<file path="config.mk">
export PLATFORM = ihp-sg13g2
export DESIGN_NAME = divider_seq_ctrl
export DESIGN_NICKNAME = d
export VERILOG_FILES = /design/src/rtl/divider_seq_ctrl.sv
export SDC_FILE = /design/constraint.sdc
export NUM_CORES = 1
export LEC_CHECK = 0
export BUFFER_PORTS_ARGS = -buffer_cell sg13g2_buf_4
export CAP_MARGIN = 0
export CORE_MARGIN = 20
export CORE_UTILIZATION = 65
export DETAILED_ROUTE_END_ITERATION = 10
export HOLD_SLACK_MARGIN = 0.08
export PLACE_DENSITY = 0.88
export SYNTH_ARGS = -nofsm -noshare
export SYNTH_HDL_FRONTEND = slang
export SYNTH_SLANG_ARGS = --single-unit
</file>
<file path="constraint.sdc">
create_clock -name clk -period 9.35 [get_ports clk]
set_input_delay 0.935 -clock clk [delete_from_list [all_inputs] [get_ports clk]]
set_output_delay 0.935 -clock clk [all_outputs]
set_load 0.01 [all_outputs]
</file>
<file path="src/rtl/divider_seq_ctrl.sv">
// divider_seq_ctrl: sequential MIPS DIV/DIVU unit for the EX stage.
// Operands are accepted on a valid/ready handshake and divided by restoring
// long division on their magnitudes, STEP quotient bits per cycle. Signs are
// applied in a single FIXUP cycle. The HI/LO result is held until the consumer
// takes it with out_ready.
module divider_seq_ctrl #(
  parameter int WIDTH = 32,
  parameter int STEP  = 1
) (
  input  logic             clk,
  input  logic             rst,
  input  logic             in_valid,
  output logic             in_ready,
  input  logic             sign,
  input  logic [WIDTH-1:0] srca,
  input  logic [WIDTH-1:0] srcb,
  input  logic             cancel,
  output logic             busy,
  output logic             out_valid,
  input  logic             out_ready,
  output logic [WIDTH-1:0] hi,
  output logic [WIDTH-1:0] lo
);

  localparam int N  = WIDTH / STEP;
  localparam int CW = $clog2(N + 1);

  typedef enum logic [1:0] {IDLE, CALC, FIXUP, DONE} state_t;

  state_t           state;
  logic             idle_reg;
  logic             sign_reg;
  logic             nega_reg;
  logic             negb_reg;
  logic [WIDTH-1:0] n_reg;      // dividend magnitude, becomes the quotient
  logic [WIDTH-1:0] d_reg;      // divisor magnitude
  logic [WIDTH:0]   r_reg;      // partial remainder, one extra bit of headroom
  logic [CW-1:0]    cnt_reg;    // CALC cycles still to run

  logic             a_neg;
  logic             b_neg;
  logic [WIDTH-1:0] mag_a;
  logic [WIDTH-1:0] mag_b;
  logic             accept;
  logic [WIDTH:0]   r_step;
  logic [WIDTH-1:0] n_step;

  // A pending cancel blocks acceptance in the same cycle.
  assign in_ready = idle_reg & ~cancel;
  assign accept   = in_valid & in_ready;

  // Negative operands only exist for signed division. Negating 0x8000_0000
  // yields 0x8000_0000, which is the correct unsigned magnitude.
  assign a_neg = sign & srca[WIDTH-1];
  assign b_neg = sign & srcb[WIDTH-1];
  assign mag_a = a_neg ? -srca : srca;
  assign mag_b = b_neg ? -srcb : srcb;

  // STEP restoring-division iterations, MSB first. Quotient bits shift into
  // the bottom of n as the dividend bits shift out of the top.
  always_comb begin
    r_step = r_reg;
    n_step = n_reg;
    for (int k = 0; k < STEP; k++) begin
      r_step = {r_step[WIDTH-1:0], n_step[WIDTH-1]};
      n_step = {n_step[WIDTH-2:0], 1'b0};
      if (r_step >= {1'b0, d_reg}) begin
        r_step    = r_step - {1'b0, d_reg};
        n_step[0] = 1'b1;
      end
    end
  end

  // Control FSM and datapath registers; cancel overrides every state.
  always_ff @(posedge clk or posedge rst) begin
    if (rst) begin
      state     <= IDLE;
      idle_reg  <= 1'b1;
      busy      <= 1'b0;
      out_valid <= 1'b0;
      hi        <= '0;
      lo        <= '0;
      sign_reg  <= 1'b0;
      nega_reg  <= 1'b0;
      negb_reg  <= 1'b0;
      n_reg     <= '0;
      d_reg     <= '0;
      r_reg     <= '0;
      cnt_reg   <= '0;
    end else if (cancel) begin
      state     <= IDLE;
      idle_reg  <= 1'b1;
      busy      <= 1'b0;
      out_valid <= 1'b0;
    end else begin
      case (state)
        IDLE: begin
          if (accept) begin
            sign_reg <= sign;
            nega_reg <= a_neg;
            negb_reg <= b_neg;
            n_reg    <= mag_a;
            d_reg    <= mag_b;
            r_reg    <= '0;
            cnt_reg  <= CW'(N);
            idle_reg <= 1'b0;
            if (srcb == '0) begin
              // Divide by zero: skip the iterations, report all-ones / dividend.
              state     <= DONE;
              out_valid <= 1'b1;
              lo        <= '1;
              hi        <= srca;
            end else begin
              state <= CALC;
              busy  <= 1'b1;
            end
          end
        end
        CALC: begin
          r_reg   <= r_step;
          n_reg   <= n_step;
          cnt_reg <= cnt_reg - 1'b1;
          if (cnt_reg == CW'(1)) begin
            state <= FIXUP;
          end
        end
        FIXUP: begin
          // Truncation toward zero: quotient negative when signs differ,
          // remainder follows the dividend's sign.
          lo        <= (sign_reg && (nega_reg != negb_reg)) ? -n_reg : n_reg;
          hi        <= (sign_reg && nega_reg) ? -r_reg[WIDTH-1:0] : r_reg[WIDTH-1:0];
          busy      <= 1'b0;
          out_valid <= 1'b1;
          state     <= DONE;
        end
        DONE: begin
          if (out_ready) begin
            state     <= IDLE;
            out_valid <= 1'b0;
            idle_reg  <= 1'b1;
          end
        end
        default: begin
          state    <= IDLE;
          idle_reg <= 1'b1;
        end
      endcase
    end
  end

endmodule

</file>
==> results of run 1 <==
-- kinds of logic (layout without fill, tap and decap cells) --
kind of cell              count (synthesis)  count (layout)  share of synthesized area (%)
and+or+nand+nor                         600             600                           23.1
DFF                                     174             174                           38.2
AOI/OAI and AO/OA                       410             410                           17.9
xor gates and xnor gates                176             176                           11.5
muxes                                     8               8                          0.651
buffers and inverters                   208             391                           8.67
-- placed cells by master (no fill, tap or decap), types with 16 or more instances in the layout --
cell type	synthesis	final
dfrbpq_1	174	174
nor2b_1	44	44
nand4_1	16	16
nor4_1	19	19
xor2_1	59	59
a21o_1	47	47
nand2_1	194	194
buf_1	99	131
nor3_1	31	31
and2_1	29	29
buf_4	13	136
buf_8	1	33
nor2_1	131	131
o21ai_1	180	180
nand2b_1	38	38
nand3_1	47	47
inv_1	61	75
a21oi_1	157	157
buf_16	10	16
xnor2_1	117	117
-- cell type report --
| cell class | count | share of cell area, % |
|---|---|---|
| multi-input combinational | 1194 | 47.0 |
| sequential | 174 | 33.8 |
| timing repair buffer | 267 | 11.6 |
| clock buffer | 49 | 5.97 |
| inverter | 61 | 1.32 |
| clock inverter | 14 | 0.302 |
-- per-layer routing --
metal | up-vias | track usage (%) | wire length [um]
Metal1 | 5773 | - | -
Metal2 | 5246 | 29.2 | 22900
Metal3 | 454 | 17.7 | 19500
Metal4 | 6 | 0.413 | 2450
Metal5 | - | 0 | 19
-- Yosys cell counts, drive strengths merged --
cell,number
a21o,47
a21oi,158
a221oi,13
a22oi,12
and2,29
and3,5
and4,6
buf,147
dfrbpq,174
inv,61
mux2,8
nand2,194
nand2b,38
nand3,47
nand3b,4
nand4,16
nor2,131
nor2b,45
nor3,33
nor4,26
o21ai,180
or2,11
or3,7
or4,8
xnor2,117
xor2,59
-- worst max-delay path, stage by stage --
cell and delay, ns:
buf_4 0.08, nor4_2 0.18, and4_1 0.23, nand4_1 0.20
nor4_2 0.21, and4_1 0.24, nor2b_2 0.24, nand3_1 0.17
and2_1 0.13, or3_1 0.22, buf_1 0.15, buf_1 0.18
buf_1 0.18, buf_1 0.17, a21oi_1 0.09, a21o_1 0.08
-- report_power, final --
part           switching [uW]  total, uW  internal [uW]
clock                     244        756            512
combinational             726       1320            596
sequential                218       1660           1440
total                    1190       3730           2550
-- through the flow --
| stage | setup slack, ns | power [uW] | instances | area, sq um | util [%] |
|---|---|---|---|---|---|
| final | 5.92 | 3730 | 1759 | 25200 | 75.2 |
| after floorplan | 5.25 | 2570 | 1576 | 22300 | - |
| after global routing | 5.72 | 3930 | 1759 | 25200 | 75.2 |
| after global placement | 5.66 | 2890 | 1696 | 23600 | 70.5 |
| after detailed placement | 5.60 | 2950 | 1696 | 23600 | 70.5 |
| after CTS | 5.97 | 3720 | 1759 | 25200 | 75.2 |
-- worst max-delay path by stage --
stage / depth (start not counted) / from / slack (ns) / endpoint
final: 16 / srcb[0] / 5.92 / lo[10]$_DFFE_PP0P_
after global routing: 16 / srcb[0] / 5.72 / lo[10]$_DFFE_PP0P_
after CTS: 16 / srcb[0] / 5.97 / lo[10]$_DFFE_PP0P_
after detailed placement: 16 / srcb[0] / 5.60 / lo[10]$_DFFE_PP0P_
after global placement: 16 / srcb[0] / 5.66 / lo[10]$_DFFE_PP0P_
after floorplan: 1 / rst / 5.25 / busy$_DFFE_PP0P_
==> results.sh, run 1 <==
export IMPL_syn_inst=1576
export IMPL_holdPathEnd="hi[13]$_DFFE_PP0P_"
export IMPL_cts_hold_buf=0
export IMPL_grt_pass1_vias=10700
export IMPL_finalHoldViolCount=0
export IMPL_power_leakage_uw=0.701
export IMPL_clk_pin_slew_worst_paths_ns=0.03
export IMPL_start_util_pct=66.5
export IMPL_violations="max-fanout violations"
export IMPL_relSlewSlack_pct=84.1
export IMPL_worstSkewPairLatency_ns=0.37
export IMPL_p_per_area_nw_per_um2=148
export IMPL_reg2regPathDepth=14
export IMPL_vias_per_cell=6.53
export IMPL_clk_path_buf_depth=3
export IMPL_cts_resized=0
export IMPL_synth_fp_nets=1646
export IMPL_tap_cells=0
export IMPL_ant_nets=0
export IMPL_drive_gt1_share_pct=11.1
export IMPL_grt_pass1_wl_mm=70.3
export IMPL_yosys_warnings=1
export IMPL_worstPathArrival_ns=3.69
export IMPL_period_needed_ns=3.43
export IMPL_worstPathMaxFanout=8
export IMPL_ff_latch_area_sq_um=8520
export IMPL_n_antenna_cell=0
export IMPL_reg2reg_from="n_reg[31]$_DFFE_PP0P_"
export IMPL_cts_buffers=49
export IMPL_finalMaxSlewViolations=0
export IMPL_status="complete, but fails checks"
export IMPL_fillCellCount=1482
export IMPL_tritoncts="built"
export IMPL_wl_per_cell_um=25.5
export IMPL_multiInputGateArea_sq_um=11800
export IMPL_drt_pass1_iter_count=4
export IMPL_r2r_end="r_reg[9]$_DFFE_PP0P_"
export IMPL_drt_initial_drc_count=747
export IMPL_chipWidth_um=225
export IMPL_grt_usage_pct=11.5
export IMPL_period_share_pct=36.7
export IMPL_finalSetupTns_ns=0
export IMPL_cts_root_buf="buf_8"
export IMPL_hp_class="flop to flop"
export IMPL_postCtsSetupBuffers=0
export IMPL_coreArea_sq_um=33500
export IMPL_wl_mm=44.9
export IMPL_gp_congestion=0.532
export IMPL_portBuffers=136
export IMPL_synth_cell_type_count=34
export IMPL_synth_seq_area_share_pct=38.2
export IMPL_drc=0
export IMPL_fmax_mhz=291
export IMPL_layout_nets=1817
export IMPL_drv_fanout=1
export IMPL_design_portCount=137
export IMPL_dp_final_hpwl_mm=35.5
export IMPL_holdPathStages=2
export IMPL_grt_max_degree=17
export IMPL_setup_violations=0
export IMPL_maxCapViolCount=0
export IMPL_clock_sinks=174
export IMPL_synth_largest_area_cell="dfrbpq_1"
export IMPL_required_ns=9.61
export IMPL_fin_skew_ns=0.00756
export IMPL_path_class="input pin to flop"
export IMPL_grt_antenna_before_repair=0
export IMPL_h_tree_depth=5
export IMPL_ir_drop_uv=2400
export IMPL_vias=11500
export IMPL_die_area_sq_um=50700
export IMPL_reg2reg_slack_ns=6.26
export IMPL_worstMarginPinSlew_ns=0.398
export IMPL_ys_seq_elements=174
export IMPL_synthDominantCellAreaShare_pct=38.2
export IMPL_hp_start="hi[13]$_DFFE_PP0P_"
export IMPL_syn_to_final_growth_pct=13.0
export IMPL_syn_area_per_cell_sq_um=14.2
export IMPL_rows=48
export IMPL_whs_ns=0.289
export IMPL_dieHeight_um=225
export IMPL_critPathCaptureType="flop"
export IMPL_start_kind="input pin"
export IMPL_grt_ovfl_total=0
export IMPL_syn_cell_area_sq_um=22300
export IMPL_yosys_top_cells_area="dfrbpq_1 38%, xnor2_1 7.6%, o21ai_1 7.3%"
export IMPL_rsz0062_at_grt="no"
No activity file was read; power rests on OpenSTA's default activity.
==> run 2: changes to the inputs <==
CORE_UTILIZATION = 61   (was 65)
PLACE_DENSITY = 0.83   (was 0.88)
clock period = 3.2 ns   (was 9.35 ns; I/O delays follow)
==> run 2 against run 1 <==
Worst setup slack got worse by 5.4 ns. The run still ends with max-fanout violations unresolved. Critical path depth decreased by 1. Clock skew increased by 0.018 ns. Largest cell class unchanged. Clock power increased to 2.9 times the previous value. Cell count increased by 0.91%. Sequential power increased to 2.9 times the previous value. Design area increased by 0.47%. Utilization decreased by 3.6 points.
==> results.sh, run 2 (synthesis results as in run 1) <==
export IMPL_grt_ovfl_total=0
export IMPL_dieHeight_um=231
export IMPL_chipWidth_um=231
export IMPL_grt_antenna_before_repair=0
export IMPL_wl_metal4_mm=2.31
export IMPL_clock_sinks=174
export IMPL_relSlewSlack_pct=81.5
export IMPL_reg2reg_from="r_reg[17]$_DFFE_PP0P_"
export IMPL_fin_cells=1775
export IMPL_fmax_mhz=376
export IMPL_tap_cells=0
export IMPL_period_needed_ns=2.66
export IMPL_hp_start="srca[2]"
export IMPL_period_share_pct=83.0
export IMPL_p_per_area_nw_per_um2=430
export IMPL_drt_initial_drc_count=648
export IMPL_finalSetupTns_ns=0
export IMPL_drc=0
export IMPL_dp_final_hpwl_mm=36.2
export IMPL_syn_to_final_growth_pct=13.6
export IMPL_worstPathMaxFanout=8
export IMPL_h_tree_depth=5
export IMPL_r2r_end="r_reg[5]$_DFFE_PP0P_"
export IMPL_final_cell_mix="194 x nand2_1, 180 x o21ai_1, 174 x dfrbpq_1, 157 x a21oi_1, 146 x buf_1"
export IMPL_critPathCaptureType="flop"
export IMPL_reg2reg_slack_ns=0.54
export IMPL_finalMaxSlewViolations=0
export IMPL_fillCellCount=1655
export IMPL_gp_congestion=0.557
export IMPL_status="complete, but fails checks"
export IMPL_setup_violations=0
export IMPL_cts_buffers=49
export IMPL_required_ns=3.43
export IMPL_holdPathStages=3
export IMPL_finalPower_uw=10900
export IMPL_start_util_pct=63.0
export IMPL_grt_pass1_vias=11100
export IMPL_holdPathEnd="hi[2]$_DFFE_PP0P_"
export IMPL_portBuffers=136
export IMPL_tritoncts="built"
export IMPL_violations="max-fanout violations"
export IMPL_fin_skew_ns=0.0251
export IMPL_place_area_sq_um=23700
export IMPL_reg2regPathDepth=15
export IMPL_worstMarginPinSlew_ns=0.465
export IMPL_ir_drop_uv=12900
export IMPL_dp_cells=1712
export IMPL_clk_pin_slew_worst_paths_ns=0.03
export IMPL_ant_nets=0
export IMPL_power_leakage_uw=0.804
export IMPL_vias=11300
export IMPL_cts_resized=0
export IMPL_die_area_sq_um=53500
export IMPL_start_kind="flop"
export IMPL_worstSkewPairLatency_ns=0.38
export IMPL_fin_area_sq_um=25300
export IMPL_n_antenna_cell=0
export IMPL_grt_max_degree=17
export IMPL_layout_nets=1833
export IMPL_grt_usage_pct=11.2
export IMPL_grt_pass1_wl_mm=71.8
export IMPL_rows=49
export IMPL_cts_hold_buf=0
export IMPL_path_class="flop to flop"
export IMPL_finalHoldViolCount=0
export IMPL_mostFrequentLayoutCell="nand2_1"
export IMPL_postCtsSetupBuffers=0
export IMPL_design_portCount=137
export IMPL_route_metal3_wl_mm=20.1
export IMPL_hp_class="input pin to flop"
export IMPL_worstPathArrival_ns=2.89
export IMPL_coreArea_sq_um=35400
export IMPL_clk_path_buf_depth=3
export IMPL_maxCapViolCount=0
export IMPL_vias_per_cell=6.37
export IMPL_wl_mm=45.6
export IMPL_drive_gt1_share_pct=11.2
export IMPL_cts_root_buf="buf_8"
export IMPL_rsz0062_at_grt="no"
export IMPL_wl_metal2_mm=23.2
export IMPL_utilization_pct=71.6
export IMPL_wl_per_cell_um=25.7
export IMPL_drt_pass1_iter_count=5
export IMPL_drv_fanout=1
-- run 2: area by class of cell --
cell class                      instances  area [sq um]  area share (%)
Timing Repair Buffer                  283          3040            12.0
Inverter                               61           334            1.32
Clock buffer                           49          1500            5.94
Sequential cell                       174          8520            33.7
Clock inverter                         14          76.2           0.301
Multi-Input combinational cell       1194         11800            46.8
-- run 2: worst max-delay path, cell delays in order, from the launching register on --
cell and delay (ns):
dfrbpq_1 0.22, buf_1 0.13, nor2b_1 0.06, or4_1 0.22, o21ai_1 0.20, a221oi_1 0.24, and4_1 0.17, a22oi_1 0.15
a22oi_1 0.13, o21ai_1 0.19, buf_1 0.20, buf_1 0.18, buf_1 0.11, nand3_1 0.10, xnor2_1 0.11, o21ai_1 0.08
-- run 2: stage by stage --
stage | setup slack [ns] | hold slack, ns
finish | 0.543 | 0.161
global route | 0.265 | 0.0860
CTS | 0.556 | 0.134
detailed placement | 0.411 | 0.280
global placement | 0.469 | 0.275
floorplan | 0.974 | 0.270
-- run 2: routing by layer --
metal / GRT usage [%] / share of wire [%] / up-vias
Metal2: 28.0 / 51 / 5125
Metal5: 0 / 0.024 / -
Metal1: - / - / 5792
Metal4: 0.276 / 5.1 / 2
Metal3: 17.5 / 44 / 382
-- run 2: report_power, final --
part / switching (uW) / total [uW] / internal, uW
clock network: 715 / 2210 / 1500
logic: 2100 / 3860 / 1760
registers: 623 / 4820 / 4200
-- run 2: worst max-delay path by stage --
| stage | from | end | slack, ns | cells past startpoint |
|---|---|---|---|---|
| final | r_reg[17]$_DFFE_PP0P_ | r_reg[5]$_DFFE_PP0P_ | 0.54 | 15 |
| after global routing | r_reg[17]$_DFFE_PP0P_ | r_reg[5]$_DFFE_PP0P_ | 0.26 | 15 |
| after global placement | srcb[1] | lo[30]$_DFFE_PP0P_ | 0.47 | 14 |
| after detailed placement | srcb[1] | lo[29]$_DFFE_PP0P_ | 0.41 | 14 |
| after floorplan | srcb[1] | lo[31]$_DFFE_PP0P_ | 0.97 | 14 |
| after CTS | r_reg[17]$_DFFE_PP0P_ | r_reg[4]$_DFFE_PP0P_ | 0.56 | 15 |
==> run 3: changes to the inputs <==
clock period = 2.6 ns   (was 3.2 ns; I/O delays follow)
==> run 3 against run 2 <==
The run still ends with max-fanout violations unresolved. Sequential share of layout area down 0.37 points. Die area is the same. Design area rose by 1.1%. First-iteration DRC count up 20%. Worst setup slack worse by 0.34 ns. Clock skew barely moved. Utilization grew 0.81 points.
==> results.sh, run 3 (synthesis results as in run 1) <==
export IMPL_finalPower_uw=13700
export IMPL_vias=11600
export IMPL_path_class="input pin to flop"
export IMPL_violations="max-fanout violations"
export IMPL_relSlewSlack_pct=80.0
export IMPL_status="complete, but fails checks"
export IMPL_drv_fanout=1
export IMPL_chipWidth_um=231
export IMPL_required_ns=2.85
export IMPL_grt_pass1_vias=11300
export IMPL_drc=0
export IMPL_grt_antenna_before_repair=0
export IMPL_clk_pin_slew_worst_paths_ns=0.03
export IMPL_grt_pass1_wl_mm=73.8
export IMPL_layout_nets=1862
export IMPL_top_layer_used="Metal5"
export IMPL_rows=49
export IMPL_finalHoldViolCount=0
export IMPL_period_needed_ns=2.39
export IMPL_mostFrequentLayoutCell="nand2_1"
export IMPL_cts_buffers=49
export IMPL_drt_pass1_iter_count=5
export IMPL_tap_cells=0
export IMPL_n_antenna_cell=0
export IMPL_grt_usage_pct=11.4
export IMPL_vias_per_cell=6.43
export IMPL_clk_path_buf_depth=3
export IMPL_rsz0062_at_grt="no"
export IMPL_design_portCount=137
export IMPL_finalSetupTns_ns=0
export IMPL_grt_max_degree=17
export IMPL_ir_drop_uv=7860
export IMPL_coreArea_sq_um=35400
export IMPL_utilization_pct=72.4
export IMPL_dp_final_hpwl_mm=37.2
export IMPL_route_metal3_wl_mm=20.3
export IMPL_wl_per_cell_um=26.1
export IMPL_cts_root_buf="buf_8"
export IMPL_fmax_mhz=418
export IMPL_fin_cells=1804
export IMPL_p_per_area_nw_per_um2=534
export IMPL_worstPathArrival_ns=2.64
export IMPL_fin_skew_ns=0.0249
export IMPL_ant_nets=0
export IMPL_power_leakage_uw=0.790
export IMPL_gp_congestion=0.556
export IMPL_period_share_pct=92.1
export IMPL_worstSkewPairLatency_ns=0.39
export IMPL_syn_to_final_growth_pct=14.8
export IMPL_clock_sinks=174
export IMPL_setup_violations=0
export IMPL_dp_cells=1739
export IMPL_portBuffers=136
export IMPL_finalMaxSlewViolations=0
export IMPL_tritoncts="built"
export IMPL_critPathCaptureType="flop"
export IMPL_wl_metal4_mm=2.80
export IMPL_worstPathMaxFanout=4
export IMPL_drive_gt1_share_pct=11.6
export IMPL_die_area_sq_um=53500
export IMPL_grt_ovfl_total=0
export IMPL_wl_metal2_mm=23.9
export IMPL_h_tree_depth=5
export IMPL_start_util_pct=63.0
export IMPL_maxCapViolCount=0
export IMPL_dieHeight_um=231
export IMPL_whs_ns=0.105
export IMPL_start_kind="input pin"
export IMPL_worstMarginPinSlew_ns=0.500
export IMPL_hp_class="input pin to flop"
export IMPL_drt_initial_drc_count=775
export IMPL_wl_mm=47.0
export IMPL_final_cell_mix="194 x nand2_1, 180 x o21ai_1, 174 x dfrbpq_1, 161 x buf_1, 157 x a21oi_1"
run 3: final cells by class:
class,instances,area (sq um)
Clock buffer,49,1500
Clock inverter,14,76.2
Fill cell,1643,9770
Inverter,61,334
Multi-Input combinational cell,1194,11800
Sequential cell,174,8520
Timing Repair Buffer,312,3330
run 3: metal layers:
metal	vias up	track usage, %
Metal5	-	0
Metal4	4	0.852
Metal3	444	17.4
Metal2	5303	28.6
Metal1	5857	-
run 3: path summary, 6_finish.rpt:
check / startpoint / slack, ns / end / depth (start not counted)
worst max-delay path: srca[3] / 0.21 / n_reg[30]$_DFFE_PP0P_ / 13
worst min-delay path: srcb[30] / 0.11 / d_reg[30]$_DFFE_PP0P_ / 3
worst max register to register: d_reg[17]$_DFFE_PP0P_ / 0.23 / r_reg[15]$_DFFE_PP0P_ / 14
worst min register to register: hi[28]$_DFFE_PP0P_ / 0.29 / hi[28]$_DFFE_PP0P_ / 2
max in group asynchronous: rst / 1.61 / lo[2]$_DFFE_PP0P_ / 5
min in group asynchronous: rst / 0.16 / d_reg[30]$_DFFE_PP0P_ / 2
run 3: critical path, cell delays in order:
cell and delay [ns]:
dlygate4sd3_1 0.38, buf_4 0.10, nor4_2 0.20, nand4_1 0.23, nor4_2 0.26, nand4_1 0.26, nor4_1 0.21, nand2b_1 0.16
nor4_1 0.19, nand2b_1 0.14, nand2_1 0.08, xor2_1 0.12, o21ai_1 0.07
run 3: repair_timing:
action	4_1_cts	5_1_grt
hold endpoints to repair	0	2
setup buffers	0	0
gates resized for setup	0	0
hold buffers	0	2
run 3: metrics by stage:
stage	worst slack, ns	instance area [sq um]
final	0.206	25600
after global routing	0.0794	25600
after CTS	0.280	25600
after detailed placement	-0.0641	24000
after global placement	0.0536	24000
after floorplan	0.434	22300
run 3: report_power, final:
| part | internal (uW) | switching, uW | total, uW |
|---|---|---|---|
| combinational | 2300 | 2730 | 5020 |
| clock | 1840 | 884 | 2730 |
| sequential | 5170 | 755 | 5920 |
